--- src/rtl/meter_ctrl.sv ---
// meter_ctrl: sequencing controller for the parking-meter countdown.
//   Arbitrates the coin buttons and preset switches into at most one action per
//   cycle. Generates half-second and one-second ticks from clk. Holds the
//   saturating remaining time. Drives mode and the display-blink enable.
// Ports:
//   clk, clr_n          system clock, async active-low reset
//   pulse_btn{u,l,r,d}  one-cycle add requests (30/120/180/300 s)
//   sw0, sw1            level presets (15 s / 185 s) while high
//   time_out[13:0]      remaining seconds (registered)
//   disp_on             display enable, 0 = blank (registered)
//   mode[1:0]           00 EXPIRED, 01 LOW, 10 RUN (registered)
module meter_ctrl #(
  parameter int HALF_SEC_CYCLES = 50_000_000,
  parameter int MAX_TIME        = 9999,
  parameter int LOW_THRESH      = 200
) (
  input  logic        clk,
  input  logic        clr_n,
  input  logic        pulse_btnu,
  input  logic        pulse_btnl,
  input  logic        pulse_btnr,
  input  logic        pulse_btnd,
  input  logic        sw0,
  input  logic        sw1,
  output logic [13:0] time_out,
  output logic        disp_on,
  output logic [1:0]  mode
);

  localparam int CW = (HALF_SEC_CYCLES > 1) ? $clog2(HALF_SEC_CYCLES) : 1;
  localparam logic [CW-1:0] CNT_LAST = CW'(HALF_SEC_CYCLES - 1);

  typedef enum logic [1:0] {
    MODE_EXPIRED = 2'b00,
    MODE_LOW     = 2'b01,
    MODE_RUN     = 2'b10
  } mode_e;

  logic [CW-1:0] cnt_q, cnt_d;
  logic          phase_q, phase_d;
  logic [13:0]   val_q, val_d;
  logic          disp_q, disp_d;
  mode_e         mode_q, mode_d;

  logic          sw_hold, half_tick, sec_tick, btn_any;
  logic [13:0]   dec_val;
  logic [14:0]   add_amt, sum;

  always_comb begin
    sw_hold   = sw0 | sw1;
    // Switches freeze the prescaler at 0, so no tick can fire while held.
    half_tick = !sw_hold && (cnt_q == CNT_LAST);
    sec_tick  = half_tick && phase_q;
    cnt_d     = (sw_hold || half_tick) ? '0 : cnt_q + 1'b1;
    phase_d   = sw_hold ? 1'b0 : (phase_q ^ half_tick);

    // A tick coincident with a button add is folded in, not dropped.
    dec_val   = (sec_tick && (val_q != 14'd0)) ? val_q - 14'd1 : val_q;

    btn_any   = pulse_btnu | pulse_btnl | pulse_btnr | pulse_btnd;
    add_amt   = 15'd0;
    if      (pulse_btnu) add_amt = 15'd30;
    else if (pulse_btnl) add_amt = 15'd120;
    else if (pulse_btnr) add_amt = 15'd180;
    else if (pulse_btnd) add_amt = 15'd300;
    sum       = {1'b0, dec_val} + add_amt;

    val_d = dec_val;
    if      (sw0)     val_d = 14'd15;
    else if (sw1)     val_d = 14'd185;
    else if (btn_any) val_d = (sum > 15'(MAX_TIME)) ? 14'(MAX_TIME) : sum[13:0];

    // Mode follows the value being registered this cycle.
    if (val_d == 14'd0)                  mode_d = MODE_EXPIRED;
    else if (val_d < 14'(LOW_THRESH))    mode_d = MODE_LOW;
    else                                 mode_d = MODE_RUN;

    disp_d = disp_q;
    if (mode_d != mode_q) disp_d = 1'b1;
    else begin
      case (mode_d)
        MODE_LOW:     if (sec_tick)  disp_d = ~disp_q;
        MODE_EXPIRED: if (half_tick) disp_d = ~disp_q;
        default:      disp_d = 1'b1;
      endcase
    end
  end

  always_ff @(posedge clk or negedge clr_n) begin
    if (!clr_n) begin
      cnt_q   <= '0;
      phase_q <= 1'b0;
      val_q   <= 14'd0;
      mode_q  <= MODE_EXPIRED;
      disp_q  <= 1'b1;
    end else begin
      cnt_q   <= cnt_d;
      phase_q <= phase_d;
      val_q   <= val_d;
      mode_q  <= mode_d;
      disp_q  <= disp_d;
    end
  end

  assign time_out = val_q;
  assign disp_on  = disp_q;
  assign mode     = mode_q;

endmodule

--- config.mk ---
export PLATFORM = asap7
export DESIGN_NAME = meter_ctrl
export DESIGN_NICKNAME = d
export VERILOG_FILES = /design/src/rtl/meter_ctrl.sv
export SDC_FILE = /design/constraint.sdc
export NUM_CORES = 1
export LEC_CHECK = 0
export BUFFER_PORTS_ARGS = -buffer_cell BUFx2_ASAP7_75t_R
export CAP_MARGIN = 40
export CORE_ASPECT_RATIO = 0.75
export CORE_MARGIN = 2
export CORE_UTILIZATION = 36
export CORNER = TC
export CTS_CLUSTER_DIAMETER = 30
export DETAILED_ROUTE_END_ITERATION = 8
export GPL_TIMING_DRIVEN = 0
export PLACE_DENSITY = 0.57
export SYNTH_ARGS = -nofsm -noshare
export SYNTH_HDL_FRONTEND = slang
export SYNTH_SLANG_ARGS = --single-unit
--- constraint.sdc ---
# times in ps, capacitances in fF
create_clock -name clk -period 840 [get_ports clk]
set_input_delay 42 -clock clk [delete_from_list [all_inputs] [get_ports clk]]
set_output_delay 42 -clock clk [all_outputs]
set_load 2 [all_outputs]
==> run_results.csv, run 1 <==
group,metric,value,unit
yosys,synth_top_area_frac,0.327,
route,m3_length,477,um
final_layout,fin_cells,543,
yosys,syn-mean-instance-area,0.129,um^2
placed_design,routabilityCongestion,0.549,
sta,max_slew_margin,0.339,
pwr,ir_drop,573,uV
placed_design,hpwl,877,um
yosys,yosysMostFrequentCell,"NAND2x1",
critical_path,path_buf_inv,2,
yosys,synth_area_leaders,"DFFASRHQNx1, NAND2x1, AND3x1, XNOR2x2, OR3x1",
critical_path,end_kind,"flop",
critical_path,cp.depth,19,
route,viasPerCell,7.17,
critical_path,critPathCapture,"disp_on",
final_layout,synthToLayoutAreaGrowth,12.9,%
route,wl_per_cell,2.08,um
yosys,synthesis.area,51.0,um^2
clock_tree,cts.sinks,44,
global_route,grt_max_degree,45,
route,ant_nets,0,
clock_tree,clk_pin_slew,24,ps
critical_path,worstReg2RegEnd,"disp_on",
route,wl,1130,um
yosys,synth_seq_cells,44,
die,fp.dieArea,254,um^2
yosys,synth_area_leader_cell,"DFFASRHQNx1",
critical_path,crit_type,"reg2reg",
sta,finalMaxSlewViolations,0,
pwr,power_density,2160,mW/mm^2
yosys,async_reset_ff_frac,1.00,
global_route,grt_pass1_vias,3458,
yosys,synth_cells,395,
run,drv_cap,0,
sta,period_share,0.935,
clock_tree,cts_setup_buffers,0,
yosys,yosys.cell_types.count,35,
global_route,track_usage,0.0526,
die,die_h,14.3,um
final_layout,drive_above_1_share,0.277,
final_layout,layout.nets,477,
critical_path,crit_path_start_kind,"flop",
worst_hold_path,hold_path_class,"in2reg",
global_route,overflow,0,
final_layout,insertedDiodeCount,0,
route,via_count,3895,
clock_tree,clock_latency,57,ps
sta,setup_violations,0,
die,ioPinCount,25,
critical_path,cp.required,891,ps
clock_tree,ctsHoldBuffers,0,
sta,worst_pin_slew,212,ps
clock_tree,numCtsBuffers,5,
yosys,synth_common_cells,"NAND2x1, DFFASRHQNx1, AND3x1",
die,die_x,17.7,um
final_layout,fill_cells,703,
yosys,synth_warnings,1,
critical_path,critPathLaunch,"cnt_q[0]",
sta,fin_crit,785,ps
route,dr_wl_m4,100,um
route,m2Wirelength,544,um
route,first_pass_iters,4,
critical_path,path_cells,"OR4x1, OR3x1, OR2x2, BUFx4f, OR3x1, OR4x1, OA211x2, OR4x1, OA211x2, XNOR2x1, OR4x1, AO32x1, BUFx3, NAND2x1, NAND3x1, OA211x2, OR4x1, XNOR2x1, OR4x1",
placed_design,io_buffers,24,
clock_tree,cts_max_level,2,
sta,max_clock_freq,1270,MHz
critical_path,reg2reg_slack,55,ps
global_route,grt_pass1_wl,1790,um
die,core-area,136,um^2
run_status,outcome,"complete, no violations",
yosys,synth_flop_cell,"DFFASRHQNx1",
critical_path,cp_common_cell,"OR4x1",
sta,grt_setup_unrepaired,"no",
route,route.detailed.drc,0,
route,drt_iter0_drc,99,
critical_path,cp.arrival,837,ps
clock_tree,clockBufferDepth,2,
critical_path,slowest_stage,"DFFASRHQNx1",
sta,finalHoldViolations,0,
sta,clock_skew,3.56,ps
critical_path,crit_fanout,8,
pwr,leakage,43.0,nW
clock_tree,cts-resized-gates,0,
die,rows,37,
critical_path,worst_path_largest_cell_delay,79,ps
clock_tree,cts_tree,"built",
placed_design,dp_cells,536,
critical_path,ff2ff_path_depth,19,
critical_path,crit-reg2reg-launch,"cnt_q[0]",
clock_tree,cts-root-buf,"BUFx4",
sta,setup_tns,0,ps
die,start_util,0.374,
yosys,ys_seq_area_frac,0.327,
critical_path,cpLargestDelayFamily,"simple AND/OR/NAND/NOR gates",
-- placed cells by master, fill, tap and decap left out, drive strengths merged --
cell / Yosys / layout
AND2: 22 / 22
AND3: 43 / 43
AND4: 8 / 8
AO21: 25 / 25
AO211: 1 / 1
AO221: 2 / 2
AO32: 3 / 3
AOI21: 7 / 7
AOI211: 3 / 3
AOI22: 2 / 2
BUF: 11 / 42
DFFASRHQN: 44 / 44
INV: 32 / 32
NAND2: 51 / 51
NAND3: 3 / 3
NOR2: 11 / 11
NOR3: 4 / 4
OA21: 9 / 9
OA211: 12 / 12
OA221: 2 / 2
OA222: 1 / 1
OA31: 1 / 1
OAI21: 5 / 5
OR2: 15 / 15
OR3: 30 / 30
OR4: 18 / 18
OR5: 3 / 3
TIEHI: 1 / 44
XNOR2: 20 / 20
XOR2: 6 / 6
-- how the worst min path moves through the flow --
stage / start / endpoint / slack, ps / cells past startpoint
floorplan: clr_n / disp_on / 15 / 0
global placement: sw0 / time_out[4] / 68 / 2
detailed placement: sw0 / time_out[4] / 70 / 2
CTS: sw0 / time_out[4] / 5 / 2
global route: sw0 / time_out[4] / 6 / 2
finish: sw0 / time_out[4] / 8 / 2
-- report_power, final --
part           leakage (nW)  switching [mW]  internal, mW
combinational          35.4          0.0255        0.0205
sequential             6.66         0.00230        0.0405
clock                 0.972          0.0188        0.0170
-- cell type report --
type                       count  area (um^2)  share of cell area
timing repair buffer          24         1.75              0.0304
multi-input combinational    307         32.0               0.556
tie                           44         1.92              0.0334
clock buffer                   7        0.787              0.0137
buffer                        11        0.889              0.0154
tap                           74         2.16              0.0375
sequential                    44         16.7               0.290
inverter                      32         1.40              0.0243
-- per-stage QoR --
step / utilization / hold slack (ps) / instance area, um^2 / power (mW) / setup WS, ps
3_3_place_gp: 0.416 / 68.2 / 56.8 / 0.0895 / 67.4
6_report: 0.422 / 7.85 / 57.6 / 0.125 / 54.8
4_1_cts: 0.422 / 4.71 / 57.6 / 0.125 / 62.4
2_1_floorplan: - / 15.3 / 52.9 / 0.0806 / 116
5_1_grt: 0.422 / 5.74 / 57.6 / 0.130 / 31.1
3_5_place_dp: 0.416 / 69.8 / 56.8 / 0.0896 / 66.2
-- cells by family after synthesis --
family                 Yosys count  share of synthesized area
flip-flops                      44                      0.327
AO/OA/AOI/OAI                   73                      0.166
buffers and inverters           43                     0.0449
AND/OR/NAND/NOR                208                      0.379
XOR/XNOR                        26                     0.0826
other                            1                   0.000858
-- flip-flops by register name, summed over array words and instances, names as in the netlist --
| name | flops |
|---|---|
| mode | 2 |
| cnt_q | 26 |
| time_out | 14 |
| disp_on | 1 |
| phase_q | 1 |
-- routing by layer --
layer,part of all wire,GRT usage
M7,0,0
M6,0,0
M5,0.0080,0.00503
M4,0.088,0.0181
M3,0.42,0.0884
M2,0.48,0.145
Note: power is estimated with default switching activity, not from simulation.
==> run 2: changes to the inputs <==
- CORE_UTILIZATION: 36 -> 61
- CTS_BUF_LIST: unset -> BUFx16f_ASAP7_75t_R
- PLACE_DENSITY: 0.57 -> 0.85
==> run 2 against run 1 <==
Net effect: sequential share of layout area down 0.24 points; first-iteration DRC count up 6.1%; via count up 1.2%; global-route usage up 2.2 points; setup slack worse by 0.66 ps; critical path type unchanged.
==> run_results.csv, run 2 (synthesized netlist as in run 1, its figures left out) <==
group,metric,value,unit
placed_design,routabilityCongestion,0.601,
sta,max_slew_margin,0.382,
global_route,track_usage,0.0744,
critical_path,critPathCapture,"disp_on",
sta,finalMaxSlewViolations,0,
critical_path,cp.required,875,ps
clock_tree,numCtsBuffers,5,
route,m2Wirelength,423,um
die,die_x,14.6,um
critical_path,critPathLaunch,"time_out[3]",
sta,setup_violations,0,
route,route.detailed.drc,0,
final_layout,layout.nets,477,
sta,hold_ws,25.3,ps
worst_hold_path,hold_path_class,"in2reg",
clock_tree,cts.sinks,44,
critical_path,path_buf_inv,3,
clock_tree,cts_setup_buffers,0,
run_status,outcome,"complete, no violations",
clock_tree,clockBufferDepth,2,
sta,max_clock_freq,1270,MHz
sta,worst_pin_slew,198,ps
die,fp.dieArea,174,um^2
worst_hold_path,holdPathStages,2,
route,viasPerCell,7.49,
critical_path,worst_path_largest_cell_delay,57,ps
final_layout,postLayoutCoreUtil,0.733,
clock_tree,ctsHoldBuffers,0,
critical_path,crit-reg2reg-launch,"time_out[3]",
sta,fin_crit,786,ps
clock_tree,cts_tree,"built",
sta,clock_skew,2.98,ps
critical_path,slowest_stage,"AND4x1",
critical_path,ff2ff_path_depth,20,
critical_path,crit_fanout,10,
critical_path,crit_path_start_kind,"flop",
pwr,leakage,44.8,nW
route,wl,1050,um
die,ioPinCount,25,
run,drv_cap,0,
route,m3_length,457,um
critical_path,cpLargestDelayFamily,"simple AND/OR/NAND/NOR gates",
critical_path,cp_common_cell,"OR4x1",
pwr,power_density,2680,mW/mm^2
die,core-area,79.2,um^2
placed_design,io_buffers,24,
critical_path,cp.arrival,821,ps
clock_tree,cts-root-buf,"BUFx16f",
global_route,grt_pass1_wl,1710,um
placed_design,hpwl,836,um
route,wl_per_cell,2.00,um
final_layout,insertedDiodeCount,0,
final_layout,layout.cells.most_common,"NAND2x1",
critical_path,end_kind,"flop",
die,die_h,11.9,um
route,via_count,3942,
sta,finalHoldViolations,0,
critical_path,cp.depth,20,
final_layout,top_register,"cnt_q",
final_layout,final_cell_mix,"NAND2x1, DFFASRHQNx1, TIEHIx1",
global_route,grt_max_degree,45,
final_layout,fill_cells,404,
route,drt_iter0_drc,105,
die,rows,28,
sta,period_share,0.936,
clock_tree,cts-resized-gates,0,
critical_path,worstReg2RegEnd,"disp_on",
critical_path,crit_type,"reg2reg",
die,start_util,0.644,
global_route,grt_pass1_vias,3520,
global_route,overflow,0,
final_layout,synthToLayoutAreaGrowth,13.8,%
route,maxUsedRoutingLayer,"M5",
clock_tree,clock_latency,41,ps
route,ant_nets,0,
route,dr_wl_m4,159,um
critical_path,path_cells,"BUFx2, AND4x1, AND4x1, AO21x1, NOR3x2, BUFx3, AO21x1, OA211x2, OA221x2, AOI211x1, OAI21x1, OR4x1, AO32x1, BUFx3, NAND2x1, NAND3x1, OA211x2, OR4x1, XNOR2x1, OR4x1",
pwr,ir_drop,1340,uV
final_layout,largest_register_ffs,26,
final_layout,drive_above_1_share,0.277,
sta,setup_tns,0,ps
critical_path,reg2reg_slack,54,ps
clock_tree,cts_max_level,2,
sta,grt_setup_unrepaired,"no",
clock_tree,clk_pin_slew,11,ps
route,first_pass_iters,4,
==> run 2: layer usage <==
| metal | up-vias | global-route usage |
|---|---|---|
| M1 | 1488 | - |
| M2 | 2126 | 0.194 |
| M3 | 311 | 0.132 |
| M4 | 17 | 0.0243 |
| M5 | 0 | 0.0103 |
| M6 | 0 | 0 |
| M7 | - | 0 |
==> run 2: area by class of cell <==
cell class | instances | area, um^2 | area share
Buffer | 11 | 0.889 | 0.0153
Clock buffer | 5 | 1.60 | 0.0276
Clock inverter | 3 | 0.190 | 0.00326
Inverter | 32 | 1.40 | 0.0241
Multi-Input combinational cell | 307 | 32.0 | 0.551
Sequential cell | 44 | 16.7 | 0.287
Tap cell | 56 | 1.63 | 0.0281
Tie cell | 44 | 1.92 | 0.0331
Timing Repair Buffer | 24 | 1.75 | 0.0301
==> run 2: how the worst min path moves through the flow <==
stage / startpoint / endpoint / slack [ps]
after floorplan: clr_n / disp_on / 15
after global placement: sw0 / time_out[4] / 68
after detailed placement: sw0 / time_out[4] / 69
after CTS: sw0 / time_out[4] / 24
after global routing: sw0 / time_out[4] / 26
final: sw0 / time_out[4] / 25
==> run 2: power by group <==
part	switching [mW]	total (mW)	leakage [nW]	internal, mW
clock network	0.0242	0.0664	2.74	0.0422
registers	0.00226	0.0433	6.66	0.0410
logic	0.0253	0.0458	35.4	0.0205
==> run 2: stage by stage <==
stage | area [um^2] | power (mW) | setup WS (ps) | std cells
2_1_floorplan | 52.9 | 0.0806 | 116 | 438
3_3_place_gp | 56.3 | 0.0887 | 74.8 | 518
3_5_place_dp | 56.3 | 0.0893 | 67.7 | 518
4_1_cts | 58.1 | 0.155 | 64.3 | 526
5_1_grt | 58.1 | 0.160 | 37.0 | 526
6_report | 58.1 | 0.156 | 54.1 | 526
==> run 3: changes to the inputs <==
- PLACE_DENSITY: 0.85 -> 0.84
==> run 3 against run 2 <==
Net effect: register-to-register slack barely moved; sequential power barely moved; clock skew fell by 0.12 ps; die area did not move; wire length rose by 1.5%; combinational power barely moved; count of clock-buffer cells in the layout did not move; via count rose by 2.4%; core utilization barely moved; critical path type unchanged; highest routed layer unchanged.
==> run_results.csv, run 3 (synthesized netlist as in run 1, its figures left out) <==
group,metric,value,unit
critical_path,cp.required,875,ps
global_route,m4_usage,0.0229,
clock_tree,cts_tree,"built",
route,drt_iter0_drc,108,
pwr,power_density,2680,mW/mm^2
route,route.detailed.drc,0,
sta,grt_setup_unrepaired,"no",
route,first_pass_iters,4,
critical_path,crit_type,"reg2reg",
sta,finalHoldViolations,0,
clock_tree,cts-root-buf,"BUFx16f",
sta,fin_crit,787,ps
die,fp.dieArea,174,um^2
sta,finalMaxSlewViolations,0,
clock_tree,cts_setup_buffers,0,
die,rows,28,
die,die_h,11.9,um
critical_path,cp_common_cell,"OR4x1",
clock_tree,cts-resized-gates,0,
final_layout,synthToLayoutAreaGrowth,13.8,%
sta,worst_pin_slew,202,ps
sta,setup_violations,0,
critical_path,crit-reg2reg-launch,"cnt_q[0]",
worst_hold_path,hold_path_class,"in2reg",
clock_tree,cts.sinks,44,
sta,max_clock_freq,1270,MHz
route,viasPerCell,7.67,
clock_tree,cts_max_level,2,
route,wl_per_cell,2.03,um
global_route,m2_usage,0.196,
critical_path,cp.arrival,822,ps
sta,period_share,0.937,
global_route,busiest_layer,"M2",
final_layout,seq_area,16.7,um^2
placed_design,io_buffers,24,
global_route,use_m3,0.134,
sta,setup_tns,0,ps
final_layout,layout.nets,477,
critical_path,crit_fanout,8,
pwr,ir_drop,1720,uV
critical_path,worst_path_largest_cell_delay,76,ps
final_layout,fill_cells,422,
placed_design,pre_cts_ws,66.8,ps
sta,max_slew_margin,0.368,
die,start_util,0.644,
sta,clock_skew,2.86,ps
critical_path,path_buf_inv,2,
clock_tree,clock_latency,41,ps
critical_path,cpLargestDelayFamily,"simple AND/OR/NAND/NOR gates",
sta,setup_ws,53.2,ps
clock_tree,numCtsBuffers,5,
clock_tree,clockBufferDepth,2,
die,core-area,79.2,um^2
final_layout,top_register,"cnt_q",
critical_path,critPathLaunch,"cnt_q[0]",
critical_path,path_cells,"OR4x1, OR3x1, OR2x2, BUFx4f, OR3x1, OR4x1, OA211x2, OR4x1, OA211x2, XNOR2x1, OR4x1, AO32x1, BUFx3, NAND2x1, NAND3x1, OA211x2, OR4x1, XNOR2x1, OR4x1",
critical_path,slowest_stage,"DFFASRHQNx1",
run,drv_cap,0,
global_route,grt_max_degree,45,
critical_path,end_kind,"flop",
route,ant_nets,0,
global_route,grt_pass1_vias,3446,
clock_tree,ctsHoldBuffers,0,
run_status,outcome,"complete, no violations",
final_layout,drive_above_1_share,0.277,
final_layout,layout.cells.most_common,"NAND2x1",
route,via_count,4037,
die,die_x,14.6,um
global_route,grt_pass1_wl,1710,um
final_layout,multi_input_area,32.0,um^2
die,ioPinCount,25,
global_route,overflow,0,
worst_hold_path,hold_start,"sw0",
final_layout,final_cell_mix,"NAND2x1, DFFASRHQNx1, TIEHIx1",
final_layout,largest_register_ffs,26,
final_layout,insertedDiodeCount,0,
route,wl,1070,um
placed_design,hpwl,850,um
pwr,leakage,44.8,nW
global_route,track_usage,0.0745,
clock_tree,clk_pin_slew,12,ps
critical_path,crit_path_start_kind,"flop",
placed_design,routabilityCongestion,0.603,
==> run 3: cell types whose count changed in the layout (fill, tap and decap cells not counted) <==
cell / before / now
INVx3: 0 / 1
INVx4: 1 / 0
==> run 3: cell type report <==
type | count | share of cell area
Tie cell | 44 | 0.0332
Tap cell | 56 | 0.0281
Multi-Input combinational cell | 307 | 0.551
Clock inverter | 3 | 0.00301
Sequential cell | 44 | 0.287
Inverter | 32 | 0.0241
Clock buffer | 5 | 0.0276
Buffer | 11 | 0.0153
Timing Repair Buffer | 24 | 0.0301
==> run 3: per-stage QoR <==
step,power [mW],instances,hold WS (ps),cell area (um^2),util
floorplan,0.0806,438,15.3,52.9,-
global placement,0.0888,518,68.2,56.3,0.710
detailed placement,0.0893,518,68.1,56.3,0.710
CTS,0.155,526,23.7,58.0,0.733
global route,0.160,526,24.2,58.0,0.733
finish,0.155,526,23.8,58.0,0.733
==> run 3: worst paths after layout <==
path                          endpoint  slack, ps  depth (start not counted)
hold reg to reg               cnt_q[5]         71                          2
setup / recovery               disp_on         53                         19
setup reg to reg               disp_on         53                         19
max in group asynchronous      disp_on        712                          1
hold / removal             time_out[4]         24                          2
min in group asynchronous    cnt_q[17]         34                          1
==> run 3: where the power goes <==
part,total (mW),switching [mW],internal [mW]
clock network,0.0662,0.0241,0.0421
registers,0.0433,0.00226,0.0410
logic,0.0459,0.0254,0.0205
==> run 3: worst reg2reg max path, stage delays in order, from the launching register on <==
cell         delay (ps)
DFFASRHQNx1          76
OR4x1                58
OR3x1                43
OR2x2                28
BUFx4f               24
OR3x1                54
OR4x1                53
OA211x2              46
OR4x1                36
OA211x2              39
XNOR2x1              26
OR4x1                40
AO32x1               29
BUFx3                26
NAND2x1              32
NAND3x1              22
OA211x2              37
OR4x1                49
XNOR2x1              26
OR4x1                37
==> run 3: per-layer routing <==
metal,vias up,routed length [um],part of all wire
M7,-,0,0
M6,0,0,0
M5,0,12,0.011
M4,17,166,0.16
M3,373,474,0.44
M2,2160,417,0.39
M1,1487,-,-
